### src/rtl/div_seq_n.sv
// div_seq_n: sequential restoring divider, one quotient bit per clock.
// Optional `DIV_SEQ_N_DBZ_FAST_EN: zero divisor completes in one cycle.
module div_seq_n #(
    parameter int n = 32
) (
    input  logic         clk,
    input  logic         rst_n,
    input  logic         start,
    input  logic [n-1:0] dividend,
    input  logic [n-1:0] divisor,
    output logic         busy,
    output logic         done,
    output logic [n-1:0] quotient,
    output logic [n-1:0] remainder,
    output logic         div_by_zero
);

    localparam int CW = $clog2(n + 1);

    typedef enum logic [1:0] {IDLE, RUN, DONE} state_t;

    state_t        state_q, state_d;
    logic [n-1:0]  r_q, r_d;
    logic [n-1:0]  q_q, q_d;
    logic [n-1:0]  d_q, d_d;
    logic [CW-1:0] cnt_q, cnt_d;
    logic [n-1:0]  quo_q, quo_d;
    logic [n-1:0]  rem_q, rem_d;
    logic          dbz_q, dbz_d;
    logic [n:0]    sh;
    logic [n:0]    t;

    always_comb begin
        // R stays below D after each restore, so n bits hold it
        sh      = {r_q, q_q[n-1]};
        t       = sh - {1'b0, d_q};
        state_d = state_q;
        r_d     = r_q;
        q_d     = q_q;
        d_d     = d_q;
        cnt_d   = cnt_q;
        quo_d   = quo_q;
        rem_d   = rem_q;
        dbz_d   = dbz_q;
        unique case (state_q)
            IDLE, DONE: begin
                state_d = IDLE;
                if (start) begin
                    q_d     = dividend;
                    d_d     = divisor;
                    r_d     = '0;
                    cnt_d   = CW'(n);
                    state_d = RUN;
`ifdef DIV_SEQ_N_DBZ_FAST_EN
                    if (divisor == '0) begin
                        state_d = DONE;
                        cnt_d   = '0;
                        quo_d   = '1;
                        rem_d   = dividend;
                        dbz_d   = 1'b1;
                    end
`endif
                end
            end
            RUN: begin
                r_d   = t[n] ? sh[n-1:0] : t[n-1:0];
                q_d   = {q_q[n-2:0], ~t[n]};
                cnt_d = cnt_q - CW'(1);
                if (cnt_q == CW'(1)) begin
                    state_d = DONE;
                    quo_d   = q_d;
                    rem_d   = r_d;
                    dbz_d   = (d_q == '0);
                end
            end
            default: state_d = IDLE;
        endcase
    end

    always_ff @(posedge clk or negedge rst_n) begin
        if (!rst_n) begin
            state_q <= IDLE;
            r_q     <= '0;
            q_q     <= '0;
            d_q     <= '0;
            cnt_q   <= '0;
            quo_q   <= '0;
            rem_q   <= '0;
            dbz_q   <= 1'b0;
        end else begin
            state_q <= state_d;
            r_q     <= r_d;
            q_q     <= q_d;
            d_q     <= d_d;
            cnt_q   <= cnt_d;
            quo_q   <= quo_d;
            rem_q   <= rem_d;
            dbz_q   <= dbz_d;
        end
    end

    assign busy        = (state_q == RUN);
    assign done        = (state_q == DONE);
    assign quotient    = quo_q;
    assign remainder   = rem_q;
    assign div_by_zero = dbz_q;

endmodule

### config.mk
export PLATFORM = asap7
export DESIGN_NAME = div_seq_n
export DESIGN_NICKNAME = d
export VERILOG_FILES = /design/src/rtl/div_seq_n.sv
export SDC_FILE = /design/constraint.sdc
export NUM_CORES = 1
export LEC_CHECK = 0
export BUFFER_PORTS_ARGS = -buffer_cell BUFx3_ASAP7_75t_R
export CORE_MARGIN = 1
export CORE_UTILIZATION = 23
export CORNER = BC
export DETAILED_ROUTE_END_ITERATION = 6
export SYNTH_ARGS = -nofsm -noshare
export SYNTH_HDL_FRONTEND = slang
export SYNTH_SLANG_ARGS = --single-unit
### constraint.sdc
# times in ps, capacitances in fF
create_clock -name clk -period 1020 [get_ports clk]
set_clock_uncertainty 10 [all_clocks]
set_input_delay 102 -clock clk [delete_from_list [all_inputs] [get_ports clk]]
set_output_delay 102 -clock clk [all_outputs]
set_load 5 [all_outputs]
### asap7_excerpts/config.mk
# Excerpt of asap7/config.mk
# A value set with ?= is a default, which the design's own settings replace.
export DONT_USE_CELLS          = *x1p*_ASAP7* *xp*_ASAP7*
export DONT_USE_CELLS          += SDF* ICG*
export IO_PLACER_H             ?= M4
export IO_PLACER_V             ?= M5
export PLACE_DENSITY ?= 0.60
export MIN_ROUTING_LAYER       ?= M2
export MIN_CLK_ROUTING_LAYER   ?= M4
export MAX_ROUTING_LAYER       ?= M7
### asap7_excerpts/tech.lef
# Excerpt of asap7/lef/asap7_tech_1x_201209.lef
LAYER M2
  TYPE ROUTING ;
  DIRECTION HORIZONTAL ;
  WIDTH 0.018 ;
  PITCH 0.045 0.036 ;
END M2
LAYER M3
  TYPE ROUTING ;
  DIRECTION VERTICAL ;
  PITCH 0.036 ;
  WIDTH 0.018 ;
END M3
LAYER M4
  TYPE ROUTING ;
  DIRECTION HORIZONTAL ;
  PITCH 0.048 ;
  WIDTH 0.024 ;
END M4
LAYER M5
  TYPE ROUTING ;
  DIRECTION VERTICAL ;
  PITCH 0.048 ;
  WIDTH 0.024 ;
END M5
LAYER M6
  TYPE ROUTING ;
  DIRECTION HORIZONTAL ;
  PITCH 0.064 ;
  WIDTH 0.032 ;
END M6
LAYER M7
  TYPE ROUTING ;
  DIRECTION VERTICAL ;
  PITCH 0.064 ;
  WIDTH 0.032 ;
  TYPE ROUTING ;
  DIRECTION VERTICAL ;
END M7
# Excerpt of asap7/lef/asap7sc7p5t_28_R_1x_220121a.lef
SITE asap7sc7p5t
  CLASS CORE ;
  SIZE 0.054 BY 0.270 ;
END asap7sc7p5t
### asap7_excerpts/setRC.tcl
# Excerpt of asap7/setRC.tcl
# kohm/um and fF/um, for estimates until the routed wires are extracted.
set_layer_rc -layer M2 -resistance 4.62311E-02 -capacitance 1.84542E-01
set_layer_rc -layer M3 -resistance 3.63251E-02 -capacitance 1.53955E-01
set_layer_rc -layer M4 -resistance 2.03083E-02 -capacitance 1.89434E-01
set_layer_rc -layer M5 -resistance 1.93005E-02 -capacitance 1.71593E-01
set_layer_rc -layer M6 -resistance 1.18619E-02 -capacitance 1.76146E-01
set_layer_rc -layer M7 -resistance 1.25311E-02 -capacitance 1.47030E-01
set_wire_rc -signal -resistance 3.23151E-02 -capacitance 1.73323E-01
set_wire_rc -clock -resistance 5.13971E-02 -capacitance 1.44549E-01
### asap7_excerpts/cells.lib
/* An excerpt, not the whole library; the values are those that the flow read. Cells: for some kinds
   of gate, the type with the most instances after synthesis of run 1. Some cells of the worst setup
   path after layout of run 1 are included. Some of that path's arcs have their delay table, in
   full. Units and nominal conditions, the same in each file, are given once. Everything else is
   left out. */
/* asap7/lib/NLDM/asap7sc7p5t_AO_RVT_FF_nldm_211120.lib.gz */
library (asap7sc7p5t_AO_RVT_FF_nldm_211120) {
  delay_model : table_lookup;
  capacitive_load_unit (1,ff);
  leakage_power_unit : "1pW";
  time_unit : "1ps";
  voltage_unit : "1V";
  input_threshold_pct_fall : 50;
  input_threshold_pct_rise : 50;
  nom_temperature : 0;
  nom_voltage : 0.77;
  output_threshold_pct_fall : 50;
  output_threshold_pct_rise : 50;
  slew_lower_threshold_pct_fall : 10;
  slew_lower_threshold_pct_rise : 10;
  slew_upper_threshold_pct_fall : 90;
  slew_upper_threshold_pct_rise : 90;
  operating_conditions (PVT_0P77V_0C) {
    process : 1;
    temperature : 0;
    voltage : 0.77;
  }
  cell (AO21x1_ASAP7_75t_R) {
    area : 0.08748;
    leakage_power () {
      value : 82.0151;
    }
    pin (Y) {
      direction : output;
      function : "(A1 * A2) + (B)";
    }
    pin (A1) {
      direction : input;
      capacitance : 0.620008;
    }
    pin (A2) {
      direction : input;
      capacitance : 0.634173;
    }
    pin (B) {
      direction : input;
      capacitance : 0.634463;
    }
  }
}
/* asap7/lib/NLDM/asap7sc7p5t_INVBUF_RVT_FF_nldm_220122.lib.gz */
library (asap7sc7p5t_INVBUF_RVT_FF_nldm_211120) {
  lu_table_template (delay_template_7x7_x1) {
    variable_1 : input_net_transition;
    variable_2 : total_output_net_capacitance;
  }
  cell (INVx1_ASAP7_75t_R) {
    area : 0.04374;
    leakage_power () {
      value : 32.6162;
    }
    pin (Y) {
      direction : output;
      function : "!A";
      timing () {
        related_pin : "A";
        timing_sense : negative_unate;
        timing_type : combinational;
        cell_fall (delay_template_7x7_x1) {
          index_1 ("5, 10, 20, 40, 80, 160, 320");
          index_2 ("0.72, 1.44, 2.88, 5.76, 11.52, 23.04, 46.08");
          values ( \
            "4.69356, 6.37879, 9.72935, 16.3992, 29.7051, 56.2699, 109.458", \
            "5.91043, 7.93671, 11.3697, 17.9746, 31.2557, 57.8164, 110.967", \
            "7.4414, 10.1602, 14.3589, 21.2492, 34.4354, 61.0358, 114.182", \
            "9.35102, 13.0167, 18.6943, 27.2499, 40.9069, 67.4718, 120.526", \
            "11.6061, 16.525, 24.021, 35.6269, 53.035, 80.1167, 133.667", \
            "14.0438, 20.6049, 30.6629, 45.8437, 69.4384, 104.651, 159.314", \
            "15.9662, 24.7547, 38.2493, 58.9832, 90.5531, 137.12, 207.424" \
          );
        }
      }
    }
    pin (A) {
      direction : input;
      capacitance : 0.683716;
    }
  }
}
/* asap7/lib/NLDM/asap7sc7p5t_SIMPLE_RVT_FF_nldm_211120.lib.gz */
library (asap7sc7p5t_SIMPLE_RVT_FF_nldm_250407) {
  lu_table_template (delay_template_7x7) {
    variable_1 : input_net_transition;
    variable_2 : total_output_net_capacitance;
  }
  cell (NAND2x2_ASAP7_75t_R) {
    area : 0.1458;
    pin (Y) {
      direction : output;
      function : "(!A) + (!B)";
      timing () {
        related_pin : "A";
        timing_sense : negative_unate;
        timing_type : combinational;
        cell_rise (delay_template_7x7) {
          index_1 ("5, 10, 20, 40, 80, 160, 320");
          index_2 ("1.44, 2.88, 5.76, 11.52, 23.04, 46.08, 92.16");
          values ( \
            "7.70223, 9.71987, 13.6363, 21.3366, 36.6264, 67.135, 128.084", \
            "9.34862, 11.3785, 15.3199, 23.0438, 38.3531, 68.8662, 129.848", \
            "12.2252, 14.6549, 18.7669, 26.515, 41.8539, 72.3806, 133.367", \
            "16.3774, 19.5022, 24.8643, 33.517, 48.88, 79.4439, 140.475", \
            "22.4811, 26.5498, 33.5988, 44.9362, 62.9085, 93.5507, 154.657", \
            "31.7285, 37.1278, 46.3945, 61.2255, 84.9883, 121.485, 183.076", \
            "46.8582, 53.7978, 65.5195, 85.1937, 116.415, 164.683, 238.864" \
          );
        }
      }
    }
    pin (A) {
      direction : input;
      capacitance : 2.09909;
    }
    pin (B) {
      direction : input;
      capacitance : 2.22176;
    }
  }
}
/* asap7/lib/NLDM/asap7sc7p5t_SEQ_RVT_FF_nldm_220123.lib */
library (asap7sc7p5t_SEQ_RVT_FF_nldm_220123) {
  lu_table_template (delay_template_7x7) {
    variable_1 : input_net_transition;
    variable_2 : total_output_net_capacitance;
  }
  cell (DFFASRHQNx1_ASAP7_75t_R) {
    area : 0.37908;
    leakage_power () {
      value : 190.671;
    }
    pin (QN) {
      direction : output;
      function : "IQN";
      timing () {
        related_pin : "CLK";
        timing_sense : non_unate;
        timing_type : rising_edge;
        cell_rise (delay_template_7x7) {
          index_1 ("5, 10, 20, 40, 80, 160, 320");
          index_2 ("0.72, 1.44, 2.88, 5.76, 11.52, 23.04, 46.08");
          values ( \
            "36.9439, 40.4758, 46.3054, 55.9834, 72.4464, 103.23, 163.707", \
            "38.459, 42.001, 47.8334, 57.5094, 74.0094, 104.727, 165.441", \
            "41.1668, 44.7092, 50.5411, 60.2201, 76.7139, 107.432, 168.159", \
            "45.1073, 48.6359, 54.4694, 64.1477, 80.6348, 111.372, 172.001", \
            "50.24, 53.786, 59.6159, 69.2883, 85.7843, 116.456, 177.253", \
            "56.9003, 60.432, 66.263, 75.9417, 92.3965, 123.158, 183.723", \
            "64.9872, 68.507, 74.3301, 83.9773, 100.474, 131.281, 191.669" \
          );
        }
      }
    }
    pin (CLK) {
      direction : input;
      capacitance : 0.503152;
    }
    pin (D) {
      direction : input;
      capacitance : 0.623429;
    }
    pin (RESETN) {
      direction : input;
      capacitance : 0.802909;
    }
    pin (SETN) {
      direction : input;
      capacitance : 1.16446;
    }
    ff (IQN,IQNN) {
      clear : "!SETN";
      clocked_on : "CLK";
      next_state : "!D";
      preset : "!RESETN";
    }
  }
}
Word-level counts from Yosys, hierarchy flattened
Cells that the tools add are included.
Word-level totals
  input port bits: 67
  register bits: 169
  output and inout port bits: 67
Operators by class
  eq/ne operators: 5
  bitwise logic cells: 1
  multiplexer cells: 10
  add/sub/neg operators: 2
  reductions and logical operators: 7
Operators by type and width (count)
  case mux 32 bit (2 select lines): 2
  2-to-1 mux 32 bit: 3
  subtractor 33 x 32 -> 33 bit: 1
  logical NOT 32 bit: 1
  case mux 6 bit (2 select lines): 1
  equality test 6 x 1 -> 1 bit (second input constant): 1
  2-to-1 mux 6 bit: 1
  AND reduction 2 bit: 3
  subtractor 6 x 1 -> 6 bit (second input constant): 1
  case mux 2 bit (2 select lines): 1
  equality test 2 x 1 -> 1 bit (second input constant): 1
  equality test 2 bit (second input constant): 1
  logical NOT 2 bit: 1
  2-to-1 mux 2 bit: 1
  inequality test 2 x 1 -> 1 bit (second input constant): 1
  inequality test 2 bit (second input constant): 1
  nonzero test 2 bit: 1
  OR reduction 2 bit: 1
  2-to-1 mux 1 bit: 1
  inverter 1 bit: 1

Logic depth before layout (Yosys ltp)
Gate-level depths: netlist of run 1.
  word-level depth: 4
  gate-level depth with buffers: 13

Worst setup path after synthesis of run 1
OpenSTA, ideal clock, no wires.
  kind: register to register
  start: register d_q[0]
  end: register r_q[31]
  setup slack: 674.6 ps
  stages on the path, launching flop included: 14
  setup time: 14.7 ps
  arrival: 320.6 ps
  clock period less this slack: 345.4 ps
  required time: 995.3 ps
  cells stage by stage: DFFASRHQNx1 > INVx1 > AND2x2 > FAx1 > MAJx2 > OA211x2 > OR3x2 > AO221x1 > AO211x2 > XNOR2x2 > BUFx6f > BUFx6f > AO31x2 > AO31x2
Between the ends
  cells in the longest elaborated chain, start to end: 3
RTL lines
  start: declaration: RTL line 25  | logic [n-1:0] d_q, d_d;
  start signal: assignment: RTL line 85  | d_q <= '0;
  start signal: assignment: RTL line 94  | d_q <= d_d;
  subtractor 33 x 32 -> 33 bit: RTL line 36  | t = sh - {1'b0, d_q};
  2-to-1 mux 32 bit: RTL line 66  | r_d = t[n] ? sh[n-1:0] : t[n-1:0];
  case mux 32 bit (2 select lines): RTL line 45  | unique case (state_q)
  end signal: assignment: RTL line 92  | r_q <= r_d;
  end: declaration: RTL line 23  | logic [n-1:0] r_q, r_d;
Every way passes these cells.
A chain may end at the register's enable or synchronous reset.

Final worst setup path of run 1
  start: register state_q[0]
  end: register rem_q[0], in the netlist remainder[0]
Between the ends
  cells in the longest elaborated chain, start to end: 2
RTL lines
  start: declaration: RTL line 22  | state_t state_q, state_d;
  start signal: assignment: RTL line 91  | state_q <= state_d;
  equality test 2 x 1 -> 1 bit: RTL line 45
  AND reduction 2 bit (no line)
  end signal: assignment: RTL line 97  | rem_q <= rem_d;
  end: declaration: RTL line 28  | logic [n-1:0] rem_q, rem_d;
Every way passes these cells.

Use of the excerpt's cells after synthesis of run 1
Cells by type
  DFFASRHQNx1: count 169, area of all instances 64.065 um^2
  INVx1: count 152, area of all instances 6.648 um^2
  AO21x1: count 97, area of all instances 8.486 um^2
  types not in the excerpt (37): count 754, area of all instances 85.789 um^2
  all cells: count 1172, area of all instances 164.987 um^2

Cell delays on the worst setup path of the routed design of run 1
With extracted wires. A load is pins plus wire; the timer also models wire resistance, so a delay can differ from the table's value at that load.
Start of the path
  kind: register to register
  clock arrival at the launching flip-flop: 59.9 ps
Arcs
  DFFASRHQNx1: arc CLK->QN, transitions rise->rise, input wire delay 0.0 ps, input slew 10.8 ps, fanout 22, load capacitance 21.76 fF, cell delay 100.1 ps
  INVx1: arc A->Y, transitions rise->fall, input wire delay 1.5 ps, input slew 142.6 ps, fanout 2, load capacitance 1.87 fF, cell delay 22.5 ps
  NAND2x1: arc B->Y, transitions fall->rise, input wire delay 0.1 ps, input slew 33.3 ps, fanout 29, load capacitance 39.49 fF, cell delay 112.3 ps
  INVx2: arc A->Y, transitions rise->fall, input wire delay 4.6 ps, input slew 258.0 ps, fanout 61, load capacitance 50.98 fF, cell delay 118.8 ps
  NAND2x2: arc A->Y, transitions fall->rise, input wire delay 11.8 ps, input slew 199.0 ps, fanout 30, load capacitance 30.07 fF, cell delay 101.6 ps
  INVx1: arc A->Y, transitions rise->fall, input wire delay 4.9 ps, input slew 141.1 ps, fanout 34, load capacitance 34.73 fF, cell delay 108.5 ps
  OA211x2: arc B->Y, transitions fall->fall, input wire delay 32.6 ps, input slew 233.1 ps, fanout 1, load capacitance 1.20 fF, cell delay 76.0 ps
  AOI211x1: arc B->Y, transitions fall->rise, input wire delay 0.1 ps, input slew 16.6 ps, fanout 1, load capacitance 0.66 fF, cell delay 11.4 ps
End of the path
  arrival: 766.8 ps
  required time: 1056.5 ps
  setup slack: 289.7 ps

==> results of run 1 <==
-- cells in the final DEF, fill, tap and decap left out, drive strengths merged, types with 8 or more instances in the layout --
| cell | n |
|---|---|
| AO31 | 10 |
| AO22 | 9 |
| XOR2 | 8 |
| AO221 | 45 |
| DFFASRHQN | 169 |
| AND3 | 38 |
| OA21 | 46 |
| INV | 158 |
| OA211 | 23 |
| TIEHI | 169 |
| MAJ | 14 |
| OR3 | 38 |
| NAND2 | 31 |
| AO21 | 97 |
| AND2 | 69 |
| AOI211 | 70 |
| AND4 | 75 |
| NOR2 | 84 |
| OAI21 | 9 |
| OR2 | 9 |
| XNOR2 | 46 |
| BUF | 162 |
-- worst paths after layout --
check | endpoint | cells after the start | slack (ps) | from
hold / removal | cnt_q[0] | 1 | 31 | cnt_q[0]
setup reg to reg | remainder[0] | 7 | 290 | state_q[0]
min in group asynchronous | q_q[22] | 1 | 48 | rst_n
hold reg to reg | cnt_q[0] | 1 | 31 | cnt_q[0]
setup / recovery | remainder[0] | 7 | 290 | state_q[0]
max in group asynchronous | r_q[9] | 2 | 789 | rst_n
-- where the power goes --
| part | internal [mW] | switching, mW | leakage [nW] |
|---|---|---|---|
| Sequential | 0.433 | 0.150 | 19.8 |
| Clock | 0.174 | 0.122 | 6.90 |
| Combinational | 0.699 | 0.805 | 68.3 |
-- cell type report --
cell class / count / share of cell area (%)
clock buffers: 21 / 3.06
well taps: 246 / 3.71
tie cells: 169 / 3.82
repair buffers: 141 / 6.38
clock inverters: 11 / 1.14
multi-input cells: 763 / 45.3
flip-flops and latches: 169 / 33.1
inverters: 152 / 3.45
-- synthesized netlist by cell type (all sizes together), types with 9 or more instances --
| master | count | area (sq um) |
|---|---|---|
| OR3 | 38 | 3.34 |
| AOI211 | 70 | 12.2 |
| OA211 | 23 | 2.68 |
| DFFASRHQN | 169 | 64.1 |
| MAJ | 14 | 1.84 |
| AO22 | 9 | 1.18 |
| OA21 | 46 | 4.69 |
| AND2 | 69 | 6.04 |
| XNOR2 | 46 | 7.44 |
| AND4 | 75 | 7.65 |
| INV | 152 | 6.65 |
| NOR2 | 84 | 7.35 |
| AO21 | 97 | 8.49 |
| BUF | 87 | 6.74 |
| OR2 | 9 | 0.787 |
| OAI21 | 9 | 1.05 |
| NAND2 | 31 | 2.71 |
| AND3 | 38 | 3.34 |
| AO31 | 10 | 2.33 |
| AO221 | 45 | 6.56 |
-- per-stage QoR --
step / hold WS [ps] / total power [mW] / cells / utilization [%] / cell area (sq um)
4_1_cts: 30.7 / 2.38 / 1672 / 27.3 / 193
5_1_grt: 31.9 / 2.47 / 1672 / 27.3 / 193
6_report: 30.8 / 2.38 / 1672 / 27.3 / 193
2_1_floorplan: 28.7 / 1.90 / 1340 / - / 172
3_5_place_dp: 30.5 / 2.08 / 1640 / 26.2 / 185
3_3_place_gp: 29.7 / 2.07 / 1640 / 26.2 / 185
-- kinds of logic (layout without fill, tap and decap cells) --
group                    after synthesis  after routing  synth area share [%]
AND/OR/NAND/NOR                      358            358                  20.0
AO/OA/AOI/OAI                        336            336                  26.5
buffers and inverters                239            325                  8.11
flip-flops                           169            169                  38.8
XOR/XNOR                              54             54                  5.28
adder cells (fa/ha/maj)               15             15                  1.24
other                                  1            169                0.0265
-- worst max-delay path, cell delays in order, from the launching register on --
cell and delay (ps):
DFFASRHQNx1 100, INVx1 23, NAND2x1 112, INVx2 119, NAND2x2 102, INVx1 109, OA211x2 76, AOI211x1 11
-- routing by layer --
| layer | routed length, um | part of all wire [%] |
|---|---|---|
| M6 | 0 | 0 |
| M3 | 1960 | 46 |
| M2 | 1730 | 41 |
| M5 | 95 | 2.2 |
| M7 | 0 | 0 |
| M4 | 472 | 11 |
-- state kept, by name (all words and copies together), names as in the netlist --
| register | count |
|---|---|
| quotient | 32 |
| q_q | 32 |
| r_q | 32 |
| div_by_zero | 1 |
| remainder | 32 |
| cnt_q | 6 |
| d_q | 32 |
| state_q | 2 |
==> results_dict.tcl, run 1 <==
set metrics [dict create \
    syn_inst 1172 \
    cts.repair.resized 0 \
    multiInputGateArea_sq_um 87.6 \
    tightest_slew_ps 270 \
    grt_remaining_overflow 0 \
    antenna_cells 0 \
    die_area_sq_um 828 \
    nFillCells 3093 \
    power_density_nw_per_um2 12300 \
    syn_to_final_growth_pct 17.2 \
    end_kind "flip-flop" \
    io_pins 134 \
    use_m4_pct 2.35 \
    place_congestion 0.561 \
    ir_drop_mv 5.22 \
    p_leak_nw 95.0 \
    busiest_layer "M2" \
    wl_um 4260 \
    crit_path_start_kind "flip-flop" \
    hold_violations 0 \
    status "complete, no violations" \
    clock_tree.buffer_depth 2 \
    synth_area_sq_um 165 \
    post-cts-setup-buffers 0 \
    cts_hold_buf 0 \
    post-route-min-period_ps 730 \
    max_freq_mhz 1370 \
    use_m3_pct 11.4 \
    cts_num_sinks 169 \
    critPathMaxFanout 61 \
    grt_usage_pct 6.14 \
    ys_seq_area_share_pct 38.8 \
    core_sq_um 707 \
    setup_viol 0 \
    clkLatencyLatePin_ps 63 \
    finalWorstSetupSlack_ps 290 \
    wl_per_cell_um 2.55 \
    yosys.cell_types.count 40 \
    die_h_um 28.8 \
    nNetsFinal 1481 \
    drive_gt1_share_pct 28.5 \
    async_flop_share_pct 100 \
    portBuffers 133 \
    firstDrtPassIters 4 \
    final.setup.tns_ps 0 \
    ys_seq_elements 169 \
    dp_hpwl_um 3090 \
    drv_slew 0 \
    drcViolationCount 0 \
    drv_cap 0 \
    path_class "reg -> reg" \
    dieWidth_um 28.8 \
    vias_per_cell 7.32 \
    cts-root-buf "BUFx8" \
    grt_use_m2_pct 15.0 \
    synth_flop_cell "DFFASRHQNx1" \
    cts_htree_levels 4 \
    numCtsBuffers 17 \
    relSlewSlack_pct 15.5 \
    arrival_ps 767 \
    drtAntennaViolNets 0 \
    initial_utilization_pct 23.3 \
    place_ws_ps 309 \
    ys_warn_count 1 \
    placementRows 98 \
    first_global_vias 11100 \
    num_vias 12200 \
    rsz0062_at_grt "no" \
    cp.required_ps 1056 \
    tritoncts "built" \
    post-route-period-util_pct 71.6 \
    clk_pin_slew_worst_paths_ps 11 \
    hold_path_class "reg -> reg" \
    grt_max_degree 79 \
    first_iter_violations 408 \
    grt_pass1_wl_um 6440 \
    regArea_sq_um 64.1 \
    syn_area_per_cell_sq_um 0.141 \
]
Power figures use the tool's default switching activity.
==> run 2: changes to the inputs <==
--- a/config.mk
+++ b/config.mk
@@ -5,6 +5,7 @@
 export SDC_FILE = /design/constraint.sdc
 export NUM_CORES = 1
 export LEC_CHECK = 0
+export ABC_AREA = 1
 export BUFFER_PORTS_ARGS = -buffer_cell BUFx3_ASAP7_75t_R
 export CORE_MARGIN = 1
 export CORE_UTILIZATION = 23
==> constraint.sdc (replaced) <==
# times in ps, capacitances in fF
create_clock -name clk -period 710 [get_ports clk]
set_clock_uncertainty 10 [all_clocks]
set_input_delay 71 -clock clk [delete_from_list [all_inputs] [get_ports clk]]
set_output_delay 71 -clock clk [all_outputs]
set_load 5 [all_outputs]
==> results_dict.tcl, run 2 <==
set metrics [dict create \
    crit_path_start_kind "flip-flop" \
    crit_slowest_cell "DFFASRHQNx1" \
    worst-path-stages 5 \
    synth_area_sq_um 181 \
    firstDrtPassIters 4 \
    slowest_delay_ps 96 \
    crit_chain "INVx1, BUFx3, AND2x2, BUFx3, BUFx3" \
    ys_warn_count 1 \
    fin_area_sq_um 208 \
    grt_pass1_wl_um 6660 \
    clk_pin_slew_worst_paths_ps 12 \
    r2r_slack_ps 260 \
    synth_most_common_cell "INVx1" \
    grt_remaining_overflow 0 \
    nFillCells 3504 \
    ys_seq_elements 169 \
    syn_area_per_cell_sq_um 0.129 \
    cts_htree_levels 4 \
    cp.required_ps 629 \
    placementRows 103 \
    antenna_cells 0 \
    critPathMaxFanout 41 \
    nNetsFinal 1708 \
    die_h_um 30.0 \
    cpMostUsedCell "BUFx3" \
    grt_max_degree 67 \
    worstSetupStartpoint "state_q[0]" \
    relSlewSlack_pct 34.2 \
    arrival_ps 399 \
    worstReg2RegStart "state_q[0]" \
    setup_viol 0 \
    die_area_sq_um 902 \
    syn_inst 1397 \
    cts-root-buf "BUFx8" \
    ys_seq_area_share_pct 35.4 \
    grt_usage_pct 5.97 \
    drtAntennaViolNets 0 \
    async_flop_share_pct 100 \
    synth.top_cells.by_count "INVx1, NAND2x1, DFFASRHQNx1" \
    first_iter_violations 238 \
    drcViolationCount 0 \
    portBuffers 133 \
    end_kind "output pin" \
    final.setup.tns_ps 0 \
    post-route-period-util_pct 67.7 \
    netlist_top_cells_area "DFFASRHQNx1, OAI21x1, NAND2x1, AOI21x1, NOR2x1" \
    worst_r2r_endpoint "quotient[4]" \
    dieWidth_um 30.0 \
    place_congestion 0.564 \
    drv_cap 0 \
    clkLatencyLatePin_ps 70 \
    clock_tree.buffer_depth 2 \
    num_vias 12600 \
    dp_hpwl_um 3410 \
    wl_um 4360 \
    synth_flop_cell "DFFASRHQNx1" \
    core_sq_um 778 \
    final_cell_mix "INVx1, NAND2x1, DFFASRHQNx1, TIEHIx1, OAI21x1" \
    drv_slew 0 \
    first_global_vias 11700 \
    numCtsBuffers 17 \
    yosysTopAreaCell "DFFASRHQNx1" \
    cp_top_family "buffers and inverters" \
    max_freq_mhz 2080 \
    syn_to_final_growth_pct 15.3 \
    tightest_slew_ps 211 \
    final_common_cell "INVx1" \
    worstHoldStart "divisor[3]" \
    cts_num_sinks 169 \
    vias_per_cell 6.60 \
    tritoncts "built" \
    path_buf_inv 4 \
    status "complete, no violations" \
    yosys.cell_types.count 38 \
    io_pins 134 \
    wl_per_cell_um 2.28 \
    rsz0062_at_grt "no" \
    post-route-min-period_ps 480 \
    drive_gt1_share_pct 17.9 \
    initial_utilization_pct 23.2 \
    cts.repair.resized 0 \
    synth_top_area_share_pct 35.4 \
    hold_path_class "in -> reg" \
    hold_violations 0 \
    post-route-util_pct 26.8 \
    reg2reg_depth 6 \
    crit_end "busy" \
    path_class "reg -> out" \
    placed_cell_area_sq_um 200 \
]
## run 2: how the worst min path moves through the flow
stage / to / slack, ps / cells past startpoint
6_report: d_q[3] / 5 / 2
3_3_place_gp: cnt_q[5] / 38 / 2
5_1_grt: d_q[3] / 3 / 2
2_1_floorplan: cnt_q[5] / 35 / 2
3_5_place_dp: remainder[11] / 37 / 2
4_1_cts: d_q[5] / 1 / 2
## run 2: cell type report
class                           count  area, sq um  area share (%)
Multi-Input combinational cell    924         98.6            47.3
Tie cell                          169         7.39            3.55
Inverter                          217         9.67            4.64
Timing Repair Buffer              142         12.6            6.06
Clock buffer                       19         5.72            2.74
Tap cell                          258         7.52            3.61
Clock inverter                     12         2.87            1.38
Sequential cell                   169         64.1            30.7
## run 2: what timing repair did
| action | CTS | global route |
|---|---|---|
| endpoints found under the hold margin | 1 | 0 |
| hold buffers | 1 | 0 |
| setup buffers | 0 | 0 |
## run 2: through the flow
step	std cells	hold WS, ps	setup slack, ps
after floorplan	1565	35.0	380
after global placement	1877	37.8	270
after detailed placement	1878	37.4	267
after CTS	1910	1.23	236
after global routing	1910	2.57	213
final	1910	5.36	230
## run 2: worst reg2reg max path: cells and delay by family, from the launching register on
family	cells	stage delay (ps)
compound gates	1	39
flops	1	100
simple gates	2	138
buf+inv	3	149
## run 2: kinds of logic after synthesis
kind of cell | count (synthesis) | synth area share, %
compound gates | 403 | 24.4
xor+xnor | 84 | 7.54
fa+ha+maj | 1 | 0.113
buf+inv | 303 | 10.0
flops | 169 | 35.4
other cells | 1 | 0.0242
simple gates | 436 | 22.4
## run 2: routing by layer
metal  track usage, %  wire length, um  up-vias
M7                  0                0        -
M6                  0                0        0
M5               1.32               84        0
M4               1.73              354       78
M3               12.1             2170      643
M2               13.9             1750     7127
M1                  -                -     4763
Power of run 2 is not shown: default switching activity piles up to over one toggle a cycle in this logic, so the estimate is an artifact.
==> run 3: changes to the inputs <==
--- a/config.mk
+++ b/config.mk
@@ -5,7 +5,7 @@
 export SDC_FILE = /design/constraint.sdc
 export NUM_CORES = 1
 export LEC_CHECK = 0
-export ABC_AREA = 1
+export ABC_AREA = 0
 export BUFFER_PORTS_ARGS = -buffer_cell BUFx3_ASAP7_75t_R
 export CORE_MARGIN = 1
 export CORE_UTILIZATION = 23
==> constraint.sdc (replaced) <==
# times in ps, capacitances in fF
create_clock -name clk -period 419 [get_ports clk]
set_clock_uncertainty 10 [all_clocks]
set_input_delay 41.9 -clock clk [delete_from_list [all_inputs] [get_ports clk]]
set_output_delay 41.9 -clock clk [all_outputs]
set_load 5 [all_outputs]
==> results_dict.tcl, run 3 (synthesis gave the netlist of run 1 again) <==
set metrics [dict create \
    post-cts-setup-buffers 0 \
    clock_tree.buffer_depth 2 \
    first_iter_violations 371 \
    rsz0062_at_grt "no" \
    cp.required_ps 456 \
    die_h_um 28.8 \
    grt_pass1_wl_um 6570 \
    tightest_slew_ps 170 \
    die_area_sq_um 828 \
    io_pins 134 \
    p_switching_mw 2.66 \
    p_int_mw 3.27 \
    power_density_nw_per_um2 29000 \
    cts.repair.resized 0 \
    drive_gt1_share_pct 34.6 \
    vias_per_cell 7.15 \
    grt_usage_pct 6.24 \
    dp_hpwl_um 3040 \
    relSlewSlack_pct 46.8 \
    grt_remaining_overflow 0 \
    drtAntennaViolNets 0 \
    dieWidth_um 28.8 \
    fin_cells 1805 \
    power_mw 5.93 \
    placementRows 98 \
    setup_viol 0 \
    crit_path_start_kind "flip-flop" \
    portBuffers 133 \
    end_kind "flip-flop" \
    path_class "reg -> reg" \
    cts_hold_buf 125 \
    final.setup.tns_ps 0 \
    final_cell_mix "DFFASRHQNx1, TIEHIx1, INVx1, BUFx3, BUFx2" \
    firstDrtPassIters 4 \
    critPathMaxFanout 58 \
    hold_violations 0 \
    drv_cap 0 \
    drv_slew 0 \
    wl_um 4330 \
    num_vias 12900 \
    numCtsBuffers 17 \
    cts_htree_levels 4 \
    cts_num_sinks 169 \
    clkLatencyLatePin_ps 63 \
    tritoncts "built" \
    ir_drop_mv 10.8 \
    syn_to_final_growth_pct 24.1 \
    nNetsFinal 1614 \
    initial_utilization_pct 23.3 \
    status "complete, no violations" \
    arrival_ps 435 \
    swShare_pct 44.9 \
    core_sq_um 707 \
    power_frac_seq_pct 23.6 \
    power_frac_clock_pct 12.4 \
    post-route-period-util_pct 95.0 \
    hold_path_class "in -> reg" \
    power_frac_comb_pct 64.0 \
    max_freq_mhz 2510 \
    first_global_vias 11700 \
    antenna_cells 0 \
    placed_cells 1647 \
    cts-root-buf "BUFx8" \
    clk_pin_slew_worst_paths_ps 11 \
    p_leak_nw 102 \
    grt_max_degree 106 \
    post-route-min-period_ps 398 \
    wl_per_cell_um 2.40 \
    drcViolationCount 0 \
    place_congestion 0.564 \
]
## run 3: area by class of cell
class | instances | area, sq um
clock inverters | 14 | 3.24
repair buffers | 274 | 23.1
tie cells | 169 | 7.39
multi-input cells | 763 | 87.6
well taps | 246 | 7.17
fillers | 3235 | 503
flip-flops and latches | 169 | 64.1
clock buffers | 18 | 5.54
inverters | 152 | 6.66
## run 3: worst paths after layout
kind,endpoint,cells after the start,start,slack (ps)
max,r_q[13],12,d_q[0],21
min,d_q[25],4,divisor[25],4
max reg2reg,r_q[13],12,d_q[0],21
min reg2reg,cnt_q[0],1,cnt_q[0],31
max in group asynchronous,q_q[13],4,rst_n,293
min in group asynchronous,d_q[27],3,rst_n,6
## run 3: critical path, stage by stage, from the launching register on
cell         delay, ps
DFFASRHQNx1         48
INVx1               20
AND2x2              20
FAx1                19
MAJx2               28
OA211x2             23
OR3x2               30
AO221x1             29
AO211x2             21
XNOR2x2             27
BUFx24              22
AND4x1              32
OR3x1               12
## run 3: per-stage QoR
step                worst slack, ps  util, %  hold slack [ps]  area, sq um
CTS                            53.9     28.9            0.118          205
global placement               64.3     26.4             29.8          187
floorplan                      73.6        -             15.0          172
global route                   22.2     29.0             2.59          205
detailed placement             58.7     26.4             30.9          187
finish                         21.0     29.0             4.19          205
## run 3: metal layers
metal	GRT usage (%)	wire length, um	vias to the layer above
M7	0	0	-
M6	0	3	0
M5	1.10	74	2
M4	1.80	401	65
M3	12.0	2040	743
M2	15.5	1810	7394
M1	-	-	4696
## run 3: power groups by stage
stage | logic (mW) | registers [mW] | clock network [mW]
global route | 3.94 | 1.42 | 0.767
CTS | 3.79 | 1.40 | 0.746
detailed placement | 3.75 | 1.41 | 0
finish | 3.79 | 1.40 | 0.734
global placement | 3.72 | 1.41 | 0
floorplan | 3.35 | 1.27 | 0
